==> src/rtl/ppi_bus_master.sv <==
// Host-side sequencer for an 8255 PPI: turns single-beat read/write commands into a
// CS#/A1/A0/RD#/WR# bus cycle with programmable setup, strobe and hold lengths.
module ppi_bus_master #(
  parameter int unsigned SETUP_CYC  = 1,
  parameter int unsigned STROBE_CYC = 2,
  parameter int unsigned HOLD_CYC   = 1
) (
  input  logic       clk,
  input  logic       rst_n,
  input  logic       cmd_valid,
  output logic       cmd_ready,
  input  logic       cmd_rd,
  input  logic [1:0] cmd_addr,
  input  logic [7:0] cmd_wdata,
  output logic       rsp_valid,
  output logic [7:0] rsp_rdata,
  output logic       rsp_err,
  output logic       busy,
  output logic       ppi_cs_n,
  output logic       ppi_rd_n,
  output logic       ppi_wr_n,
  output logic       ppi_a1,
  output logic       ppi_a0,
  output logic [7:0] ppi_d_out,
  output logic       ppi_d_oe,
  input  logic [7:0] ppi_d_in
);

  typedef enum logic [2:0] {StIdle, StSetup, StStrobe, StHold, StErr} state_e;

  // Counter holds the remaining cycles of the current phase minus one.
  localparam logic [3:0] SetupLd  = 4'(SETUP_CYC - 1);
  localparam logic [3:0] StrobeLd = 4'(STROBE_CYC - 1);
  localparam logic [3:0] HoldLd   = 4'(HOLD_CYC - 1);

  state_e     state_q, state_d;
  logic [3:0] cnt_q, cnt_d;
  logic       rd_q, rd_d;
  logic       cs_n_q, cs_n_d, rd_n_q, rd_n_d, wr_n_q, wr_n_d;
  logic       a1_q, a1_d, a0_q, a0_d, d_oe_q, d_oe_d;
  logic [7:0] d_out_q, d_out_d, rbuf_q, rbuf_d;
  logic       rsp_valid_q, rsp_valid_d, rsp_err_q, rsp_err_d;
  logic [7:0] rsp_rdata_q, rsp_rdata_d;

  always_comb begin
    state_d     = state_q;
    cnt_d       = cnt_q;
    rd_d        = rd_q;
    cs_n_d      = cs_n_q;
    rd_n_d      = rd_n_q;
    wr_n_d      = wr_n_q;
    a1_d        = a1_q;
    a0_d        = a0_q;
    d_oe_d      = d_oe_q;
    d_out_d     = d_out_q;
    rbuf_d      = rbuf_q;
    rsp_valid_d = 1'b0;
    rsp_err_d   = rsp_err_q;
    rsp_rdata_d = rsp_rdata_q;

    unique case (state_q)
      StIdle: begin
        if (cmd_valid) begin
          rd_d = cmd_rd;
          if (cmd_rd && (cmd_addr == 2'd3)) begin
            state_d = StErr;
          end else begin
            state_d = StSetup;
            cnt_d   = SetupLd;
            cs_n_d  = 1'b0;
            a1_d    = cmd_addr[1];
            a0_d    = cmd_addr[0];
            if (!cmd_rd) begin
              d_oe_d  = 1'b1;
              d_out_d = cmd_wdata;
            end
          end
        end
      end
      StSetup: begin
        if (cnt_q == 4'd0) begin
          state_d = StStrobe;
          cnt_d   = StrobeLd;
          rd_n_d  = ~rd_q;
          wr_n_d  = rd_q;
        end else begin
          cnt_d = cnt_q - 4'd1;
        end
      end
      StStrobe: begin
        if (cnt_q == 4'd0) begin
          state_d = StHold;
          cnt_d   = HoldLd;
          rd_n_d  = 1'b1;
          wr_n_d  = 1'b1;
          if (rd_q) begin
            rbuf_d = ppi_d_in;
          end
        end else begin
          cnt_d = cnt_q - 4'd1;
        end
      end
      StHold: begin
        if (cnt_q == 4'd0) begin
          state_d = StIdle;
          cs_n_d  = 1'b1;
          d_oe_d  = 1'b0;
          if (rd_q) begin
            rsp_valid_d = 1'b1;
            rsp_err_d   = 1'b0;
            rsp_rdata_d = rbuf_q;
          end
        end else begin
          cnt_d = cnt_q - 4'd1;
        end
      end
      StErr: begin
        state_d     = StIdle;
        rsp_valid_d = 1'b1;
        rsp_err_d   = 1'b1;
        rsp_rdata_d = 8'hFF;
      end
      default: state_d = StIdle;
    endcase
  end

  always_ff @(posedge clk or negedge rst_n) begin
    if (!rst_n) begin
      state_q     <= StIdle;
      cnt_q       <= 4'd0;
      rd_q        <= 1'b0;
      cs_n_q      <= 1'b1;
      rd_n_q      <= 1'b1;
      wr_n_q      <= 1'b1;
      a1_q        <= 1'b0;
      a0_q        <= 1'b0;
      d_oe_q      <= 1'b0;
      d_out_q     <= 8'h00;
      rbuf_q      <= 8'h00;
      rsp_valid_q <= 1'b0;
      rsp_err_q   <= 1'b0;
      rsp_rdata_q <= 8'h00;
    end else begin
      state_q     <= state_d;
      cnt_q       <= cnt_d;
      rd_q        <= rd_d;
      cs_n_q      <= cs_n_d;
      rd_n_q      <= rd_n_d;
      wr_n_q      <= wr_n_d;
      a1_q        <= a1_d;
      a0_q        <= a0_d;
      d_oe_q      <= d_oe_d;
      d_out_q     <= d_out_d;
      rbuf_q      <= rbuf_d;
      rsp_valid_q <= rsp_valid_d;
      rsp_err_q   <= rsp_err_d;
      rsp_rdata_q <= rsp_rdata_d;
    end
  end

  assign cmd_ready = (state_q == StIdle);
  assign busy      = ~cmd_ready;
  assign rsp_valid = rsp_valid_q;
  assign rsp_rdata = rsp_rdata_q;
  assign rsp_err   = rsp_err_q;
  assign ppi_cs_n  = cs_n_q;
  assign ppi_rd_n  = rd_n_q;
  assign ppi_wr_n  = wr_n_q;
  assign ppi_a1    = a1_q;
  assign ppi_a0    = a0_q;
  assign ppi_d_out = d_out_q;
  assign ppi_d_oe  = d_oe_q;

endmodule

==> config.mk <==
export PLATFORM = ihp-sg13g2
export DESIGN_NAME = ppi_bus_master
export DESIGN_NICKNAME = d
export VERILOG_FILES = /design/src/rtl/ppi_bus_master.sv
export SDC_FILE = /design/constraint.sdc
export NUM_CORES = 1
export LEC_CHECK = 0
export ABC_AREA = 1
export BUFFER_PORTS_ARGS = -buffer_cell sg13g2_buf_2
export CORE_ASPECT_RATIO = 0.8
export CORE_MARGIN = 22
export CORE_UTILIZATION = 35
export DETAILED_ROUTE_END_ITERATION = 12
export SETUP_SLACK_MARGIN = 0.5
export SYNTH_ARGS = -nofsm -noshare
export SYNTH_HDL_FRONTEND = slang
export SYNTH_SLANG_ARGS = --single-unit
==> constraint.sdc <==
create_clock -name clk -period 1.57 [get_ports clk]
set_input_delay 0.2355 -clock clk [delete_from_list [all_inputs] [get_ports clk]]
set_output_delay 0.2355 -clock clk [all_outputs]
set_load 0.1 [all_outputs]
==> ihp-sg13g2_excerpts/config.mk <==
# Excerpt of ihp-sg13g2/config.mk
# A value set with ?= is a default, which the design's own settings replace.
export DONT_USE_CELLS += \
sg13g2_lgcp_1 \
sg13g2_sighold \
sg13g2_slgcp_1 \
sg13g2_dfrbp_2
export IO_PLACER_V ?= Metal2
export IO_PLACER_H ?= Metal3
export MIN_ROUTING_LAYER    ?= Metal2
export MAX_ROUTING_LAYER    ?= Metal5
==> ihp-sg13g2_excerpts/tech.lef <==
# Excerpt of ihp-sg13g2/lef/sg13g2_tech.lef
LAYER Metal2
  TYPE ROUTING ;
  DIRECTION VERTICAL ;
  PITCH 0.48 ;
  WIDTH 0.20 ;
END Metal2
LAYER Metal3
  TYPE ROUTING ;
  DIRECTION HORIZONTAL ;
  PITCH 0.42 ;
  WIDTH 0.20 ;
END Metal3
LAYER Metal4
  TYPE ROUTING ;
  DIRECTION VERTICAL ;
  PITCH 0.48 ;
  WIDTH 0.20 ;
END Metal4
LAYER Metal5
  TYPE ROUTING ;
  DIRECTION HORIZONTAL ;
  PITCH 0.42 ;
  WIDTH 0.20 ;
END Metal5
# Excerpt of ihp-sg13g2/lef/sg13g2_stdcell.lef
SITE CoreSite
  CLASS CORE ;
  SIZE 0.48 BY 3.78 ;
END CoreSite
==> ihp-sg13g2_excerpts/setRC.tcl <==
# Excerpt of ihp-sg13g2/setRC.tcl
# Resistance in kohm and capacitance in pF, per um of wire. Final timing uses extracted values instead.
set_layer_rc -layer Metal2 -resistance 2.53519E-03 -capacitance 1.69121E-04
set_layer_rc -layer Metal3 -resistance 1.54329E-03 -capacitance 1.82832E-04
set_layer_rc -layer Metal4 -resistance 6.31424E-04 -capacitance 1.66454E-04
set_layer_rc -layer Metal5 -resistance 6.84051E-04 -capacitance 8.57431E-05
set_wire_rc -signal -resistance 2.07259E-03 -capacitance 1.73072E-04
set_wire_rc -clock -resistance 2.48603E-03 -capacitance 1.44812E-04
==> ihp-sg13g2_excerpts/cells.lib <==
/* An excerpt, not the whole library; the values are those that the flow read. Cells: for some kinds
   of gate, the type with the most instances after synthesis. Some cells of the worst setup path
   after layout are included. Some of that path's arcs have their delay table, in full. Other cells,
   attributes and tables are omitted. */
/* ihp-sg13g2/lib/sg13g2_stdcell_typ_1p20V_25C.lib */
library (sg13g2_stdcell_typ_1p20V_25C) {
  delay_model : table_lookup;
  capacitive_load_unit (1,pf);
  leakage_power_unit : "1pW";
  time_unit : "1ns";
  voltage_unit : "1V";
  input_threshold_pct_fall : 50;
  input_threshold_pct_rise : 50;
  nom_temperature : 25;
  nom_voltage : 1.2;
  output_threshold_pct_fall : 50;
  output_threshold_pct_rise : 50;
  slew_lower_threshold_pct_fall : 20;
  slew_lower_threshold_pct_rise : 20;
  slew_upper_threshold_pct_fall : 80;
  slew_upper_threshold_pct_rise : 80;
  operating_conditions (sg13g2_stdcell_typ_1p20V_25C) {
    process : 1;
    temperature : 25;
    voltage : 1.2;
  }
  lu_table_template (TIMING_DELAY_7x7ds1) {
    variable_1 : input_net_transition;
    variable_2 : total_output_net_capacitance;
  }
  cell (sg13g2_buf_4) {
    area : 14.5152;
    pin (X) {
      direction : "output";
      function : "A";
      timing () {
        related_pin : "A";
        timing_sense : positive_unate;
        timing_type : combinational;
        cell_rise (TIMING_DELAY_7x7ds1) {
          index_1 ("0.0186, 0.0966, 0.174, 0.3294, 0.6408, 1.263, 2.5074");
          index_2 ("0.001, 0.0936, 0.156, 0.2592, 0.432, 0.72, 1.2");
          values ( \
            "0.0708627, 0.146472, 0.190494, 0.262318, 0.382614, 0.582578, 0.915767", \
            "0.112562, 0.189354, 0.233147, 0.305124, 0.425221, 0.625319, 0.958699", \
            "0.142069, 0.221334, 0.264958, 0.336668, 0.456993, 0.657009, 0.989728", \
            "0.186016, 0.270647, 0.313167, 0.384914, 0.504516, 0.704125, 1.03711", \
            "0.250398, 0.343617, 0.387176, 0.458528, 0.576566, 0.774763, 1.10751", \
            "0.343592, 0.452729, 0.497676, 0.567669, 0.685707, 0.882699, 1.21466", \
            "0.476174, 0.609273, 0.659483, 0.731131, 0.84833, 1.04444, 1.3752" \
          );
        }
      }
    }
    pin (A) {
      direction : "input";
      capacitance : 0.00370215;
      rise_capacitance : 0.0038592;
      fall_capacitance : 0.00354511;
    }
  }
  cell (sg13g2_dfrbpq_1) {
    area : 48.9888;
    cell_leakage_power : 510.516;
    pin (Q) {
      direction : "output";
      function : "IQ";
    }
    pin (CLK) {
      direction : "input";
      capacitance : 0.00276968;
      rise_capacitance : 0.00296935;
      fall_capacitance : 0.00253673;
    }
    pin (D) {
      direction : "input";
      capacitance : 0.00141962;
      rise_capacitance : 0.00140953;
      fall_capacitance : 0.00142972;
    }
    pin (RESET_B) {
      direction : "input";
      capacitance : 0.00508666;
      rise_capacitance : 0.00509659;
      fall_capacitance : 0.00507838;
    }
    ff (IQ,IQN) {
      clear : "RESET_B'";
      clocked_on : "CLK";
      next_state : "D";
    }
  }
  cell (sg13g2_dfrbpq_2) {
    area : 50.8032;
    pin (Q) {
      direction : "output";
      function : "IQ";
      timing () {
        related_pin : "CLK";
        timing_sense : non_unate;
        timing_type : rising_edge;
        cell_fall (TIMING_DELAY_7x7ds1) {
          index_1 ("0.0186, 0.0966, 0.174, 0.3294, 0.6408, 1.263, 2.5074");
          index_2 ("0.001, 0.0468, 0.078, 0.1296, 0.216, 0.36, 0.6");
          values ( \
            "0.166796, 0.229169, 0.264228, 0.321604, 0.417295, 0.576601, 0.841756", \
            "0.204373, 0.266674, 0.301771, 0.359087, 0.454836, 0.614001, 0.879566", \
            "0.229688, 0.291984, 0.327085, 0.384473, 0.480137, 0.639458, 0.904642", \
            "0.266348, 0.328652, 0.363775, 0.42114, 0.516847, 0.676008, 0.941281", \
            "0.317347, 0.379652, 0.414753, 0.472102, 0.567793, 0.727, 0.992259", \
            "0.386113, 0.448498, 0.483598, 0.540978, 0.636648, 0.795895, 1.06114", \
            "0.47277, 0.535037, 0.570129, 0.627507, 0.723248, 0.882508, 1.14765" \
          );
        }
      }
    }
    pin (CLK) {
      direction : "input";
      capacitance : 0.00277906;
      rise_capacitance : 0.00297907;
      fall_capacitance : 0.00254571;
    }
    pin (D) {
      direction : "input";
      capacitance : 0.00142328;
      rise_capacitance : 0.00141333;
      fall_capacitance : 0.00143324;
    }
    pin (RESET_B) {
      direction : "input";
      capacitance : 0.00513072;
      rise_capacitance : 0.00514108;
      fall_capacitance : 0.00512209;
    }
    ff (IQ,IQN) {
      clear : "RESET_B'";
      clocked_on : "CLK";
      next_state : "D";
    }
  }
  cell (sg13g2_inv_1) {
    area : 5.4432;
    cell_leakage_power : 63.0032;
    pin (Y) {
      direction : "output";
      function : "!(A)";
    }
    pin (A) {
      direction : "input";
      capacitance : 0.00286745;
      rise_capacitance : 0.0029192;
      fall_capacitance : 0.00281571;
    }
  }
  cell (sg13g2_nand2_1) {
    area : 7.2576;
    cell_leakage_power : 81.2456;
    pin (Y) {
      direction : "output";
      function : "!(A*B)";
    }
    pin (A) {
      direction : "input";
      capacitance : 0.00288593;
      rise_capacitance : 0.00292764;
      fall_capacitance : 0.00284422;
    }
    pin (B) {
      direction : "input";
      capacitance : 0.00297812;
      rise_capacitance : 0.00309603;
      fall_capacitance : 0.0028602;
    }
  }
  cell (sg13g2_nor2_1) {
    area : 7.2576;
    cell_leakage_power : 82.9235;
    pin (Y) {
      direction : "output";
      function : "!(A+B)";
    }
    pin (A) {
      direction : "input";
      capacitance : 0.00304068;
      rise_capacitance : 0.00301218;
      fall_capacitance : 0.00306918;
    }
    pin (B) {
      direction : "input";
      capacitance : 0.00291906;
      rise_capacitance : 0.00299277;
      fall_capacitance : 0.00284534;
    }
  }
  cell (sg13g2_nor3_2) {
    area : 16.3296;
    pin (Y) {
      direction : "output";
      function : "!(A+B+C)";
      timing () {
        related_pin : "B";
        timing_sense : negative_unate;
        timing_type : combinational;
        cell_rise (TIMING_DELAY_7x7ds1) {
          index_1 ("0.0186, 0.0966, 0.174, 0.3294, 0.6408, 1.263, 2.5074");
          index_2 ("0.001, 0.0468, 0.078, 0.1296, 0.216, 0.36, 0.6");
          values ( \
            "0.0646975, 0.269395, 0.406645, 0.633352, 1.01275, 1.64505, 2.69874", \
            "0.0892436, 0.298488, 0.43628, 0.663492, 1.04352, 1.67575, 2.72967", \
            "0.103805, 0.324675, 0.46273, 0.689967, 1.07028, 1.70316, 2.75697", \
            "0.121817, 0.374676, 0.516109, 0.744561, 1.12484, 1.75806, 2.81241", \
            "0.144463, 0.459076, 0.61494, 0.853322, 1.23753, 1.87139, 2.92623", \
            "0.178861, 0.584793, 0.771326, 1.04058, 1.44919, 2.09473, 3.1501", \
            "0.233236, 0.762208, 1.00207, 1.33103, 1.8054, 2.50736, 3.5984" \
          );
        }
      }
    }
    pin (A) {
      direction : "input";
      capacitance : 0.00575969;
      rise_capacitance : 0.00569391;
      fall_capacitance : 0.00582547;
    }
    pin (B) {
      direction : "input";
      capacitance : 0.0057518;
      rise_capacitance : 0.00575015;
      fall_capacitance : 0.00575344;
    }
    pin (C) {
      direction : "input";
      capacitance : 0.00557185;
      rise_capacitance : 0.00574315;
      fall_capacitance : 0.00540054;
    }
  }
}
==> The excerpt's cells in the synthesized netlist <==
{ "synth_cell_usage": {"columns": ["lib_cell", "n", "area_um2"], "rows": [
  ["nand2_1", 47, 341.1],
  ["dfrbpq_1", 40, 1959.6],
  ["inv_1", 24, 130.6],
  ["nor2_1", 14, 101.6],
  ["buf_4", 2, 29.0],
  ["types not in the excerpt (14)", 61, 667.7],
  ["all cells", 188, 3229.6]
]} }

==> Cell delays on the worst setup path of the routed design <==
Extracted parasitics: loads include the wires, and delays are computed at the effective capacitance, not at the whole load.
{ "layout_path_start": {"kind": "register -> output", "launch_clk_at_ns": 0.2238} }
{ "layout_path_arcs": {"columns": ["lib_cell", "arc", "edges", "input_wire_delay_ns", "input_slew_ns", "fanout", "load_cap_pF", "cell_delay_ns"], "rows": [
  ["dfrbpq_2", "CLK -> Q", "rise -> fall", 0.0000, 0.0445, 4, 0.0191, 0.2038],
  ["nor3_2", "B -> Y", "fall -> rise", 0.0002, 0.0419, 1, 0.0094, 0.1100],
  ["buf_8", "A -> X", "rise -> rise", 0.0000, 0.0958, 4, 0.0304, 0.1048],
  ["buf_4", "A -> X", "rise -> rise", 0.0005, 0.0312, 1, 0.1085, 0.1620]
]} }
{ "layout_path_end": {"arrival_ns": 0.8082, "t_required_ns": 1.3345, "slack_ns": 0.5262} }

==> key figures <==
Run status
  – Status: complete, no violations

Layout
  – P&R area growth vs syn: 29.2%
  – Area of the multi-input gates: 1150 um^2
  – Register area: 1970 um^2
  – Commonest non-fill, non-tap cell in the layout: buf_2
  – Most frequent cells in the layout: buf_2 (53), nand2_1 (46), dfrbpq_1 (35), buf_1 (26), inv_1 (22)
  – ANT cells: 0
  – Finished Cell Area: approximately 4200 um^2
  – NumNets Final: 297
  – Post-layout util: 46.9%
  – Fill cells: 538
  – Fraction of layout cells with a size suffix above 1: 32.3%

Floorplan
  – IO Count: 48
  – DIE AREA: 19,700 um^2
  – Placeable Area: 8900 um^2
  – Die height: ~130 um
  – Rows: 22
  – N_taps: 0
  – Initial Utilization: 36.3%
  – Die X: 151 um

CTS
  – Root Driver: buf_4
  – Clock tree buffer depth: 2
  – Post-CTS Hold Buffers: 0
  – Worst-path clk slew: 40 ps
  – Num Clock Sinks: 40
  – H-Tree Depth: 3
  – CTS tree: done
  – TritonCTS Buffers: 9
  – Worst-skew pair later-pin latency: between 200 and 250 ps

Worst setup path
  – Critical path arrival: 810 ps
  – CP top delay family: buffers and inverters
  – CP endpoint kind: primary output
  – CP startpoint kind: flip-flop
  – WP buf/inv: 2
  – CP required: 1330 ps
  – CP max stage cell: dfrbpq_2
  – Crit Path Max Fanout: 4
  – Crit path cell chain: nor3_2 > buf_8 > buf_4
  – Crit path largest cell delay: 200 ps
  – Worst setup path class: flip-flop to primary output

Detailed routing
  – DR pass1 iterations: 4
  – Starting DRT DRC Count: 90
  – WL/cell: 22.7 um
  – Vias: ~1,400
  – Vias per cell: 5.13
  – Residual DRC: 0
  – ANT nets after route: 0
  – Routed WL: roughly 6300 um

STA
  – FMAX: 958 MHz
  – Crit path time final: 1040 ps
  – Worst Skew: approximately 4 ps
  – Final hold vios: 0
  – RSZ-0062 raised after global routing: true
  – Worst slew margin: 91.1%
  – Max-fanout violation count: 0
  – Least-Margin Pin Slew: 223 ps
  – Slew Viols, Final: 0
  – Endpoints failing setup: 0
  – Setup tns final: 0 ps
  – Tcrit/Tclk final: 66.5%

Placed design
  – Port Buffer Count: 47
  – Post-DP HPWL: 4800 um
  – GP Congestion: 0.531
  – Post-Place Cell Area: between 3000 and 4000 um^2

Run
  – MaxCap Viol Count: 0

Pwr
  – Sw power: roughly 2.0 mW
  – Cell area power density: 1170 nW/um^2
  – Seq pwr share: 44.0%
  – Cell internal pwr: 2.90 mW
  – Clock network power share: under 10%
  – Leakage power: 318 nW
  – Combinational power share: 46.1%
  – Switching Share: between 40 and 50%
  – Peak VDD IR: 13.0 mV

Synthesis
  – Synth area leader: dfrbpq_1
  – Top post-synthesis cells by area: dfrbpq_1 (61%), nand2_1 (11%), mux2_1 (5.6%)
  – Synthesized flop and latch total: 40
  – Top-area cell type share of the netlist area: 60.7%
  – Syn avg cell area: 17.2 um^2
  – Seq/Total Area, Yosys: 60.7%
  – Synth warn: 1
  – Post-Syn Area: 3230 um^2
  – Cell variety after synth: 19
  – Mapped Cells: 188
  – Syn Nets: 210

Worst hold path
  – Hold Crit Class: primary input to flip-flop

Global routing
  – Global-route usage over all layers: about 4.5%
  – First-pass GRT wire length: 9680 um
  – Initial antenna violation count: 0
  – GRT Residual Overflow: 0
  – Vias in the first global route: about 1,500
  – Largest net degree at the start of global routing: 9
registers in the layout, summed over array words and instances, names as in the netlist:
signal	cells
rsp_valid	1
rd_q	1
ppi_a0	1
state_q	3
ppi_d_oe	1
rbuf_q	8
ppi_cs_n	1
rsp_err	1
ppi_a1	1
ppi_rd_n	1
rsp_rdata	8
cnt_q	4
ppi_d_out	8
ppi_wr_n	1
metrics by stage:
step                instances  hold slack [ps]  setup slack [ps]  power (mW)
detailed placement        243              278               368        4.25
finish                    279              184               526        4.89
global route              279              170               470        5.14
global placement          243              276               397        4.23
CTS                       265              176               470        4.80
floorplan                 188              260              78.2        3.80
final cells by class:
class	instances	share of cell area [%]
multi-input combinational	121	27.6
inverter	24	3.31
clock buffer	15	4.18
sequential	40	47.2
timing repair buffer	79	17.7
power groups by stage:
stage	sequential, mW	combinational (mW)	clock, mW
2_1_floorplan	2.98	0.822	0
3_3_place_gp	2.17	2.06	0
3_5_place_dp	2.17	2.08	0
4_1_cts	2.16	2.14	0.498
5_1_grt	2.19	2.41	0.538
6_report	2.15	2.26	0.484
Yosys cell counts:
master and count:
nand2_1 47, dfrbpq_1 40, inv_1 24, nand3_1 15, nor2_1 14, a21oi_1 10, mux2_1 10, o21ai_1 10
nand2_2 3, nor3_1 3, buf_4 2, nand2b_1 2, nor2_2 2, a21o_1 1, and2_1 1, buf_1 1
nand4_1 1, xnor2_1 1, xor2_1 1
routing by layer:
metal   wire [um]  GRT usage, %
Metal2       3340          10.7
Metal3       2960          7.46
Metal5          0             0
Metal4         42             0
final timing paths:
kind,start,endpoint,slack [ps],depth (start not counted)
max,state_q[2],cmd_ready,530,3
min,ppi_d_in[6],rbuf_q[6],180,3
max reg2reg,state_q[0],rsp_err,530,7
min reg2reg,rbuf_q[3],rbuf_q[3],290,2
max in group asynchronous,rst_n,ppi_d_out[2],920,3
min in group asynchronous,rst_n,rsp_rdata[3],230,1
timing repair:
item	4_1_cts	5_1_grt
gates resized for setup	7	15
setup endpoints to repair	30	36
hold endpoints to repair	0	0
setup buffers	7	14
pin swaps	2	7
cell families (layout without fill, tap and decap cells):
logic type / after synthesis / after routing / share of synthesized area (%)
AOI/OAI and AO/OA: 21 / 21 / 6.01
and+or+nand+nor: 88 / 88 / 21.6
xor gates and xnor gates: 2 / 2 / 0.899
DFF: 40 / 40 / 60.7
buffers and inverters: 27 / 118 / 5.17
muxes: 10 / 10 / 5.62
worst reg2reg max path, stage by stage (launching register included):
cell and delay (ps):
dfrbpq_2 200, buf_1 80, nand2_1 100, nor2_2 100, inv_1 100, nor3_2 170, buf_1 120, o21ai_1 50
No activity file was read; power rests on OpenSTA's default activity.
